==> src/rtl/round_const_pkg.sv <==
// round_const_pkg: shared definitions for the AES-128 key-expansion round-constant stage.
//   RCON_TABLE  - Rcon values for key-schedule rounds 1..10
//   key_word_t  - 32-bit key word split into bytes, b0 is the most significant byte
//   rcon_of()   - round -> Rcon lookup, 8'h00 for any round outside 1..10
package round_const_pkg;

  typedef logic [7:0] byte_t;

  localparam int unsigned NUM_ROUNDS = 10;

  // Entry i holds Rcon for round i+1.
  localparam byte_t RCON_TABLE [NUM_ROUNDS] = '{
    8'h01, 8'h02, 8'h04, 8'h08, 8'h10,
    8'h20, 8'h40, 8'h80, 8'h1b, 8'h36
  };

  typedef struct packed {
    byte_t b0;
    byte_t b1;
    byte_t b2;
    byte_t b3;
  } key_word_t;

  function automatic logic round_in_range(input logic [3:0] round);
    return (round >= 4'd1) && (round <= 4'd10);
  endfunction

  function automatic byte_t rcon_of(input logic [3:0] round);
    byte_t     result;
    logic [3:0] idx;
    result = 8'h00;
    idx    = round - 4'd1;
    if (round_in_range(round)) begin
      result = RCON_TABLE[idx];
    end
    return result;
  endfunction

endpackage

==> src/rtl/rcon_lut.sv <==
// rcon_lut: combinational key-schedule round -> Rcon lookup.
//   round    in  4  key-schedule round number
//   rcon     out 8  Rcon[round], 8'h00 when round is outside 1..10
//   in_range out 1  round lies in 1..10
module rcon_lut
  import round_const_pkg::*;
(
  input  logic [3:0] round,
  output logic [7:0] rcon,
  output logic       in_range
);

  always_comb begin
    in_range = round_in_range(round);
    rcon     = rcon_of(round);
  end

endmodule

==> src/rtl/round_const.sv <==
// round_const: AES-128 key-expansion round-constant stage, one-cycle latency.
// XORs Rcon[round] into byte 0 of the rotated/substituted key word; bytes 1..3 pass through.
//   clk, rst_n               clock, asynchronous active-low reset
//   in_valid                 qualifies round and S*_in this cycle
//   round                    key-schedule round number (1..10 meaningful)
//   S0_in..S3_in             word bytes, S0_in is the most significant byte
//   D0_out..D3_out           registered result word
//   rcon_out                 registered Rcon value that was applied
//   out_valid                one-cycle pulse per accepted input
//   round_err                only when ROUND_CONST_ERR_EN is defined: captured round outside 1..10
module round_const
  import round_const_pkg::*;
(
  input  logic       clk,
  input  logic       rst_n,
  input  logic       in_valid,
  input  logic [3:0] round,
  input  logic [7:0] S0_in,
  input  logic [7:0] S1_in,
  input  logic [7:0] S2_in,
  input  logic [7:0] S3_in,
  output logic [7:0] D0_out,
  output logic [7:0] D1_out,
  output logic [7:0] D2_out,
  output logic [7:0] D3_out,
  output logic [7:0] rcon_out,
  output logic       out_valid
`ifdef ROUND_CONST_ERR_EN
  ,
  output logic       round_err
`endif
);

  logic [7:0] rcon;
  key_word_t  word_in;
  key_word_t  word_d;
  key_word_t  word_q;
  logic [7:0] rcon_q;
  logic       valid_q;

  assign word_in = '{b0: S0_in, b1: S1_in, b2: S2_in, b3: S3_in};

`ifdef ROUND_CONST_ERR_EN
  logic in_range;
  logic err_q;

  rcon_lut u_rcon_lut (
    .round    (round),
    .rcon     (rcon),
    .in_range (in_range)
  );
`else
  // Range flag only feeds the optional error output.
  logic unused_in_range;

  rcon_lut u_rcon_lut (
    .round    (round),
    .rcon     (rcon),
    .in_range (unused_in_range)
  );
`endif

  // Rcon is 00 for out-of-range rounds, so the word passes through untouched there.
  always_comb begin
    word_d    = word_in;
    word_d.b0 = word_in.b0 ^ rcon;
  end

  always_ff @(posedge clk or negedge rst_n) begin
    if (!rst_n) begin
      word_q  <= '0;
      rcon_q  <= 8'h00;
      valid_q <= 1'b0;
    end else begin
      valid_q <= in_valid;
      if (in_valid) begin
        word_q <= word_d;
        rcon_q <= rcon;
      end
    end
  end

`ifdef ROUND_CONST_ERR_EN
  always_ff @(posedge clk or negedge rst_n) begin
    if (!rst_n) begin
      err_q <= 1'b0;
    end else if (in_valid) begin
      err_q <= ~in_range;
    end
  end

  assign round_err = err_q;
`endif

  assign D0_out    = word_q.b0;
  assign D1_out    = word_q.b1;
  assign D2_out    = word_q.b2;
  assign D3_out    = word_q.b3;
  assign rcon_out  = rcon_q;
  assign out_valid = valid_q;

endmodule

==> config.mk <==
export PLATFORM = asap7
export DESIGN_NAME = round_const
export DESIGN_NICKNAME = d
export VERILOG_FILES = /design/src/rtl/round_const_pkg.sv /design/src/rtl/rcon_lut.sv /design/src/rtl/round_const.sv
export SDC_FILE = /design/constraint.sdc
export NUM_CORES = 1
export LEC_CHECK = 0
export BUFFER_PORTS_ARGS = -buffer_cell BUFx2_ASAP7_75t_R
export CORE_ASPECT_RATIO = 1.75
export CORE_MARGIN = 0.75
export CORE_UTILIZATION = 35
export CORNER = BC
export CTS_CLUSTER_SIZE = 14
export DETAILED_ROUTE_END_ITERATION = 8
export GPL_ROUTABILITY_DRIVEN = 0
export SYNTH_ARGS = -nofsm -noshare
export SYNTH_HDL_FRONTEND = slang
export SYNTH_SLANG_ARGS = --single-unit
==> constraint.sdc <==
# times in ps, capacitances in fF
create_clock -name clk -period 180 [get_ports clk]
set_clock_uncertainty 15 [all_clocks]
set_input_delay 36 -clock clk [delete_from_list [all_inputs] [get_ports clk]]
set_output_delay 36 -clock clk [all_outputs]
set_load 5 [all_outputs]
# Word-level counts from Yosys, hierarchy flattened
# Memories as Yosys holds them, arrays and structs flattened.
# Index checks and enable logic that the tools add are counted.
# totals
register_bits	41
latchBits	0
mem_bits_rw	0
romBits	128
input_bits	39
output_inout_bits	41
elab_cells	17
memories	1
# mem_list
memory	words	width	read_ports	rd_clocked_by_memory_dff	wr	line	text
(name not given)	16	8	1	0	0	round_const_pkg.sv:34	result = RCON_TABLE[idx];
# op_classes
n_addsub	1
multipliers	0
div_mod_pow	0
magnitude_cmp	3
eq_ne	0
shift	0
n_mux	3
n_bitwise	2
reduce_logical	1
# op_table
cell	count
$mux 8	3
$xor 8x8->8	1
$ge 5x5->1 const B	1
$not 4->5	1
$ge 4x1->1 const B	1
$le 4x4->1 const B	1
$sub 4x1->4 const B	1
$logic_and 1x1->1	1

# Logic depth before layout (Yosys ltp)
# Gate-level depths: netlist of run 1.
# logic_depth
depth_word	7
depth_mapped	5
ltp_nobuf	4

# Hierarchy
# Synthesis of run 1 repeated with hierarchy kept, for this count alone.
# unflattened
cells_unflattened	209
area_unflattened_um2	30.866
# modules_own_cells
module	n_inst	cells_per_inst	area_each_um2	seq_area_each_um2
round_const	1	181	27.950	15.542
rcon_lut	1	28	2.916	0.000

# Least setup slack after synthesis of run 1
# No wires, ideal clock.
# synth_path
path_kind	input to register
startpoint	input port round[0]
endpoint	register word_q, in the netlist D0_out[2]
setup_time_ps	14.7
arrival_ps	116.6
required_time_ps	150.3
slack_ps	33.8
path_stages	5
n_path_buf	1
cell_sequence	BUFx6f XOR2x1 AND3x2 XOR2x1 OA21x2
# synth_via
elab_chain_len	7
elab_cells_between_ends	10
cone_classes	add/sub: 1; order compare: 2; mux: 3; bitwise: 2; reduce/logical: 1; memory: 1
# synth_lines
element	line	text
start, declared	round_const.sv:17	input logic [3:0] round,
$sub 4x1->4	round_const_pkg.sv:32	idx = round - 4'd1;
$not 4->5 (not written as such)	round_const_pkg.sv:34	
$mem_v2 16x8	-	
$mux 8 (not written as such) (2 in a row)	round_const_pkg.sv:34	
$mux 8 *	round_const_pkg.sv:33	if (round_in_range(round)) begin
$xor 8x8->8 *	round_const.sv:66	word_d.b0 = word_in.b0 ^ rcon;
end signal, assigned	round_const.sv:77	word_q <= word_d;
end, declared	round_const.sv:37	key_word_t word_q;
# Every way passes the cells marked *; elsewhere a longest branch is shown, timed or not. The select of a mux whose other input is x is not followed.
# A chain may end at the register's enable or synchronous reset.

# Worst setup path in the final report of run 1
# layout_path
startpoint	register word_q, in the netlist D0_out[4]
endpoint	output port D0_out[4]
# layout_rtl
element	line	text
end, declared	round_const.sv:22	output logic [7:0] D0_out,
# No word-level cell between the ends.

==> results of run 1 <==
## placed cells by master, fill, tap and decap left out, drive strengths merged, types with 2 or more instances in the layout
master,synthesis,routed
BUF,10,116
INV,48,48
DFFASRHQN,41,41
TIEHI,1,41
AO21,32,32
AND2,27,27
NOR2,7,7
NAND2,6,6
XOR2,6,6
AND3,6,6
OR4,4,4
AND4,4,4
OA21,4,4
NAND3,2,2
AOI21,2,2
## through the flow
stage | area (µm²) | util | hold slack (ps) | setup slack (ps)
after global routing | 41.79 | 0.5129 | 0.05133 | 4.394
after detailed placement | 39.09 | 0.4798 | 25.03 | 15.94
after global placement | 39.09 | 0.4798 | 24.42 | 17.12
after CTS | 41.20 | 0.5057 | 0.08476 | 8.298
after floorplan | 31.00 | - | 4.097 | 33.76
final | 41.79 | 0.5129 | -0.01339 | 9.890
## where the power goes
| group | internal [µW] | switching (µW) |
|---|---|---|
| Sequential | 300 | 14.2 |
| Clock | 153 | 105 |
| Combinational | 103 | 139 |
## routing by layer
layer  routed length, µm  GRT usage
M2                   192     0.1274
M6                     0          0
M5                    42    0.03780
M7                     0          0
M4                    41    0.01870
M3                   322     0.1500
## how the worst max path moves through the flow
stage                   start   endpoint  cells after the start
floorplan            round[0]  D0_out[2]                      5
global placement     round[3]  D0_out[6]                      5
detailed placement   round[3]  D0_out[6]                      5
CTS                 D0_out[2]  D0_out[2]                      2
global route        D0_out[2]  D0_out[2]                      2
finish              D0_out[4]  D0_out[4]                      2
## layout make-up
cell class / instances / area [µm²] / share of cell area
repair buffers: 108 / 8.034 / 0.1923
well taps: 88 / 2.566 / 0.06141
flip-flops and latches: 41 / 15.54 / 0.3719
multi-input cells: 106 / 10.59 / 0.2533
inverters: 48 / 2.172 / 0.05199
tie cells: 41 / 1.793 / 0.04292
clock buffers: 8 / 1.094 / 0.02617
## flip-flops by register name, summed over array words and instances (netlist names)
register	cells
D2_out	8
D3_out	8
rcon_out	8
D1_out	8
D0_out	8
out_valid	1
## cells by family after synthesis
group,Yosys count,synth area share
other,1,0.001496
XOR/XNOR,7,0.04088
AO/OA/AOI/OAI,42,0.1406
AND/OR/NAND/NOR,57,0.1805
buffers and inverters,58,0.1052
flip-flops,41,0.5314
## critical path, cell delays in order (launching register included)
cell and delay [ps]:
DFFASRHQNx1 47, INVx1 9, BUFx2 20
## timing repair
item,4_1_cts,5_1_grt
hold buffers,14,8
setup buffers,0,0
endpoints found under the hold margin,28,8
==> results.toml, run 1 <==
[cts]
htreeDepth = 2
cts_tree = "done"
cts_resized = 0
root_buffer = "BUFx4"
cts.clk_slew.worst_paths_ps = 18
cts_made_buffers = 5
cts_buffer_depth = 2
insertion_delay_ps = 42
cts_sinks = 41

[power]
p_per_area_mw_per_mm2 = 19480
power.leakage_uw = 0.01958
p_total_uw = 814.0
ir_drop_v = 0.005073

[detailed_routing]
route.vias.total = 2218
drt-initial-drc-count = 34
wl_um = 599
drtPass1Iterations = 2
drc = 0
vias_per_cell = 5.041
wire_per_inst_um = 1.361
final_antenna_net_count = 0

[timing]
layout_min_cycle_time_ps = 170.1
min_period_over_period = 0.9451
whs_ps = -0.01339
setup_viol = 0
max_freq_mhz = 5879
rsz0062_at_grt = "no"
tightest_slew_ps = 62.47
final_max_slew_viol_count = 0
fin_tns_setup_ps = 0
relSlewSlack = 0.8048
finalHoldViolCount = 1

[floorplan]
die_h_um = 13.59
die_x_um = 8.410
num_rows = 44
io_pins = 80
start_util = 0.3590
dieArea_um2 = 114.3
core_area_um2 = 81.47

[synth]
synthCells = 206
synth.largest_area_cell = "DFFASRHQNx1"
synth_most_common_cell = "INVx1"
synth-async-reset-ratio = 1.000
ys.flop_type = "DFFASRHQNx1"
synth_top_cells_by_count = "INVx1, DFFASRHQNx1, AO21x1"
synth_area_leaders = "DFFASRHQNx1, AO21x1, AND2x2, INVx1, XOR2x1"
syn-cell-area_um2 = 29.25
avgSynthCellArea_um2 = 0.1420
ys_types = 27
synth_top_area_frac = 0.5314
synth-seq-cells = 41
ys_warn_count = 1
synth_seq_area_share = 0.5314

[critical_path]
critPathMaxFanout = 2
reg2reg_slack_ps = 73
cp.required_ps = 129
cp_data_arrival_time_ps = 119
reg2reg_from = "D0_out[1]"
startpoint_type = "register"
criticalPathCategory = "reg -> out"
crit_path_end_kind = "output port"
timing.rr.end = "D0_out[1]"
ff2ff_path_depth = 2

[min_path]
hp-class = "in -> async"

[global_routing]
grt_max_degree = 33
grt_remaining_overflow = 0
grt_pass1_vias = 2215
track_usage = 0.06884
grt_first_pass_wirelength_um = 972

[layout]
syn2layout_area_growth_pct = 42.87
nets = 390
fillers = 500
antenna_cells = 0
layout-drive-gt1-share = 0.4489
final_cells = 440

[run_status]
failed_checks = "hold timing"
status = "complete, but fails checks"

[placed_design]
dp_cells = 410
place_hpwl_um = 470.8
place.port_buffers = 79

[job]
drv_cap = 0
Note: power is estimated with default switching activity, not from simulation.
==> inputs of run 2 (changes only) <==
--- a/config.mk
+++ b/config.mk
@@ -5,13 +5,13 @@
 export SDC_FILE = /design/constraint.sdc
 export NUM_CORES = 1
 export LEC_CHECK = 0
-export BUFFER_PORTS_ARGS = -buffer_cell BUFx2_ASAP7_75t_R
 export CORE_ASPECT_RATIO = 1.75
 export CORE_MARGIN = 0.75
 export CORE_UTILIZATION = 35
 export CORNER = BC
 export CTS_CLUSTER_SIZE = 14
 export DETAILED_ROUTE_END_ITERATION = 8
+export DONT_BUFFER_PORTS = 1
 export GPL_ROUTABILITY_DRIVEN = 0
 export SYNTH_ARGS = -nofsm -noshare
 export SYNTH_HDL_FRONTEND = slang
==> run 2 against run 1 <==
  * The flow now finishes without violations
  * Maximum frequency up 3.8%
  * First-iteration DRC count up 41%
  * Hold slack better by 2.0 ps
  * Sequential power about the same
  * Sequential share of layout area up 3.7 points
  * Final area down 9.1%
  * Worst setup slack better by 6.2 ps
  * Routed wire length up 0.83%
  * Total power down 11%
  * Clock power down 22%
  * Critical endpoint is now rcon_out[4]
==> results.toml, run 2 (same netlist as run 1, synthesis figures left out) <==
[cts]
postCtsSetupBuffers = 0
root_buffer = "BUFx4"
htreeDepth = 2
cts_tree = "done"
cts_made_buffers = 5
cts_sinks = 41
cts.clk_slew.worst_paths_ps = 17
insertion_delay_ps = 41
cts_resized = 0
cts_buffer_depth = 2
postCtsHoldBufs = 46

[detailed_routing]
drtPass1Iterations = 3
vias_per_cell = 5.216
wl_um = 604
final_antenna_net_count = 0
drc = 0
route.vias.total = 2050
wire_per_inst_um = 1.537
drt-initial-drc-count = 48

[power]
seqPwrFrac = 0.435
clkPwrFrac = 0.280
ir_drop_v = 0.004159
power.leakage_uw = 0.01700
power.net_switching_uw = 246.9
sw_frac_of_total = 0.3419
p_per_area_mw_per_mm2 = 19020
p_int_uw = 475.2
combinationalPowerShare = 0.286

[floorplan]
dieArea_um2 = 114.3
die_h_um = 13.59
core_area_um2 = 81.47
num_rows = 44
start_util = 0.3590
die_x_um = 8.410
io_pins = 80

[global_routing]
track_usage = 0.06695
grt_pass1_vias = 2064
grt_remaining_overflow = 0
grt_max_degree = 44
grt_first_pass_wirelength_um = 946

[placed_design]
place_ws_ps = 37.50
place.port_buffers = 0
dp_cells = 326
place_hpwl_um = 403.7

[critical_path]
reg2reg_from = "D0_out[1]"
critPathMaxFanout = 2
crit_slowest_cell = "DFFASRHQNx1"
criticalPathCategory = "reg -> out"
slowest_delay_ps = 47
timing.rr.end = "D0_out[1]"
reg2reg_slack_ps = 60
ff2ff_path_depth = 3
startpoint_type = "register"
worstPathCellList = "INVx1"
crit_path_end_kind = "output port"
critPathTopFamily = "flip-flops"
cp_num_buf_inv = 1
critPathLaunch = "rcon_out[4]"
cp_data_arrival_time_ps = 113
cp.required_ps = 129

[min_path]
hold_depth = 3
min_from = "S2_in[3]"
hold_end = "D2_out[3]"
hp-class = "in -> reg"

[timing]
fin_tns_setup_ps = 0
relSlewSlack = 0.5637
setup_viol = 0
setup_ws_ps = 16.08
tightest_slew_ps = 139.6
finalHoldViolCount = 0
min_period_over_period = 0.9106
max_freq_mhz = 6101
layout_min_cycle_time_ps = 163.9
final_max_slew_viol_count = 0
rsz0062_at_grt = "no"

[layout]
antenna_cells = 0
fillers = 446
final_cell_mix = "BUFx2, INVx1, DFFASRHQNx1, TIEHIx1, AO21x1"
final_cells = 393
final_util = 0.4660
mostFrequentLayoutCell = "BUFx2"
nets = 344
syn2layout_area_growth_pct = 29.81
regArea_um2 = 15.54
layout-drive-gt1-share = 0.3639
multiInputGateArea_um2 = 10.59

[job]
drv_cap = 0

[run_status]
status = "complete, no violations"
## run 2: cell types whose count changed in the layout (fill, tap and decap cells not counted)
cell and delta:
BUFx3 -4, BUFx8 -1, BUFx6f -1, BUFx2 -40, BUFx12 -1
## run 2: layout make-up
class,instances,area share
flip-flops and latches,41,0.4094
tie cells,41,0.04724
well taps,88,0.06759
clock buffers,7,0.01997
inverters,48,0.05722
multi-input cells,106,0.2788
repair buffers,62,0.1198
## run 2: worst max path at each step
stage,cells after the start,end,slack [ps]
floorplan,5,D0_out[2],34
global placement,4,D0_out[4],37
detailed placement,3,D1_out[1],38
CTS,1,rcon_out[4],14
global route,1,rcon_out[7],11
finish,1,rcon_out[4],16
## run 2: power groups by stage
| stage | Sequential [µW] | Clock, µW | Combinational [µW] |
|---|---|---|---|
| after floorplan | 319 | 0 | 159 |
| after global placement | 321 | 0 | 157 |
| after detailed placement | 321 | 0 | 158 |
| after CTS | 314 | 209 | 200 |
| after global routing | 315 | 217 | 215 |
| final | 314 | 202 | 206 |
## run 2: stage by stage
| stage | hold slack [ps] | power, µW | area, µm² |
|---|---|---|---|
| 6_report | 1.967 | 722.1 | 37.97 |
| 5_1_grt | 0.01690 | 747.6 | 37.97 |
| 4_1_cts | 0.1682 | 722.7 | 36.95 |
| 3_5_place_dp | 4.711 | 478.9 | 32.83 |
| 3_3_place_gp | 4.813 | 478.1 | 32.83 |
| 2_1_floorplan | 4.097 | 478.7 | 31.00 |
## run 2: metal layers
layer | vias up | wire, µm | GRT usage
M6 | 0 | 0 | 0
M3 | 125 | 322 | 0.1484
M4 | 52 | 41 | 0.01645
M1 | 777 | - | -
M2 | 1096 | 200 | 0.1283
M7 | - | 0 | 0
M5 | 0 | 40 | 0.03031
==> inputs of run 3 (changes only) <==
--- a/config.mk
+++ b/config.mk
@@ -5,6 +5,8 @@
 export SDC_FILE = /design/constraint.sdc
 export NUM_CORES = 1
 export LEC_CHECK = 0
+export CELL_PAD_IN_SITES_DETAIL_PLACEMENT = 1
+export CELL_PAD_IN_SITES_GLOBAL_PLACEMENT = 1
 export CORE_ASPECT_RATIO = 1.75
 export CORE_MARGIN = 0.75
 export CORE_UTILIZATION = 35
@@ -13,6 +15,7 @@
 export DETAILED_ROUTE_END_ITERATION = 8
 export DONT_BUFFER_PORTS = 1
 export GPL_ROUTABILITY_DRIVEN = 0
+export PLACE_DENSITY_LB_ADDON = 0.1
 export SYNTH_ARGS = -nofsm -noshare
 export SYNTH_HDL_FRONTEND = slang
 export SYNTH_SLANG_ARGS = --single-unit
==> run 3 against run 2 <==
  * Global-route usage grew 0.66 points
  * Via count is 0.93% higher
  * Sequential share of layout area down 0.89 points
  * Sequential power about the same
  * Final area rose by 2.2%
  * Maximum frequency down 0.31%
  * First-iteration DRC count down 35%
  * Count of clock-buffer cells in the layout increased by 1
  * Critical path depth unchanged
  * Non-clock buffer count grew 7
==> results.toml, run 3 (same netlist as run 1, synthesis figures left out) <==
[job]
drv_cap = 0

[critical_path]
critPathMaxFanout = 2
cp.required_ps = 129
worstPathCellList = "INVx1"
crit_slowest_cell = "DFFASRHQNx1"
slowest_delay_ps = 47
reg2reg_slack_ps = 60
reg2reg_from = "D0_out[1]"
timing.rr.end = "D0_out[1]"
cp_num_buf_inv = 1
crit_path_end_kind = "output port"
critPathTopFamily = "flip-flops"
startpoint_type = "register"
ff2ff_path_depth = 3
criticalPathCategory = "reg -> out"
cp_data_arrival_time_ps = 113

[layout]
regArea_um2 = 15.54
final_util = 0.4764
antenna_cells = 0
fillers = 580
multiInputGateArea_um2 = 10.59
syn2layout_area_growth_pct = 32.70
mostFrequentLayoutCell = "BUFx2"
layout-drive-gt1-share = 0.3802
final_cell_mix = "BUFx2, INVx1, DFFASRHQNx1, TIEHIx1, AO21x1"
nets = 351

[power]
ir_drop_v = 0.005591
p_per_area_mw_per_mm2 = 20270
power.leakage_uw = 0.01769

[timing]
min_period_over_period = 0.9135
tightest_slew_ps = 135.1
fin_tns_setup_ps = 0
max_freq_mhz = 6082
rsz0062_at_grt = "no"
relSlewSlack = 0.5779
final_max_slew_viol_count = 0
finalHoldViolCount = 0
layout_min_cycle_time_ps = 164.4
setup_viol = 0

[placed_design]
place_hpwl_um = 424.1
place.port_buffers = 0

[global_routing]
grt_first_pass_wirelength_um = 1029
grt_remaining_overflow = 0
track_usage = 0.07351
grt_pass1_vias = 2168
grt_max_degree = 44

[cts]
postCtsSetupBuffers = 0
cts.clk_slew.worst_paths_ps = 18
insertion_delay_ps = 42
cts_buffer_depth = 2
root_buffer = "BUFx4"
cts_made_buffers = 5
cts_sinks = 41
cts_tree = "done"
htreeDepth = 2

[detailed_routing]
m2Wirelength_um = 198
vias_per_cell = 5.160
route.vias.total = 2069
drt-initial-drc-count = 31
wl_um = 626
drtPass1Iterations = 3
final_antenna_net_count = 0
drc = 0
wire_per_inst_um = 1.561
highest_layer = "M5"
dr_wl_m4_um = 57
wl_m3_um = 328

[run_status]
status = "complete, no violations"

[floorplan]
num_rows = 44
core_area_um2 = 81.47
io_pins = 80
dieArea_um2 = 114.3
die_h_um = 13.59
start_util = 0.3590
die_x_um = 8.410

[min_path]
hp-class = "in -> async"
run 3: where the power goes:
group	switching, µW	internal, µW	total, µW
clock network	111	154	265
registers	14.3	300	314
logic	129	78.7	208
total	255	532	787
run 3: worst max path at each step:
| stage | startpoint | slack (ps) | to | cells past startpoint |
|---|---|---|---|---|
| finish | rcon_out[3] | 16 | rcon_out[3] | 1 |
| global route | rcon_out[3] | 10 | rcon_out[3] | 1 |
| CTS | rcon_out[6] | 14 | rcon_out[6] | 1 |
| detailed placement | in_valid | 34 | D1_out[1] | 3 |
| global placement | in_valid | 37 | D1_out[3] | 3 |
| floorplan | round[0] | 34 | D0_out[2] | 5 |
run 3: cell type report:
class                      instances  share of cell area
sequential                        41              0.4005
multi-input combinational        106              0.2727
tie                               41             0.04621
timing repair buffer              69              0.1304
clock buffer                       8             0.02817
tap                               88             0.06612
inverter                          48             0.05597
run 3: metrics by stage:
step	total power, µW	area, µm²	std cells	hold slack (ps)	setup WS [ps]
floorplan	478.7	31.00	246	4.097	33.76
global placement	478.2	32.83	326	4.760	36.75
detailed placement	478.9	32.83	326	4.784	34.13
CTS	791.1	38.30	394	0.1554	14.28
global route	814.0	38.81	401	0.06146	9.605
finish	786.5	38.81	401	0.5370	15.57
run 3: per-layer routing:
layer | track usage | vias up
M3 | 0.1599 | 118
M1 | - | 792
M2 | 0.1345 | 1111
M5 | 0.03443 | 0
M7 | 0 | -
M4 | 0.02805 | 48
M6 | 0 | 0
run 3: what timing repair did:
action	4_1_cts	5_1_grt
gates resized for setup	0	0
hold buffers	60	7
endpoints found under the hold margin	81	7
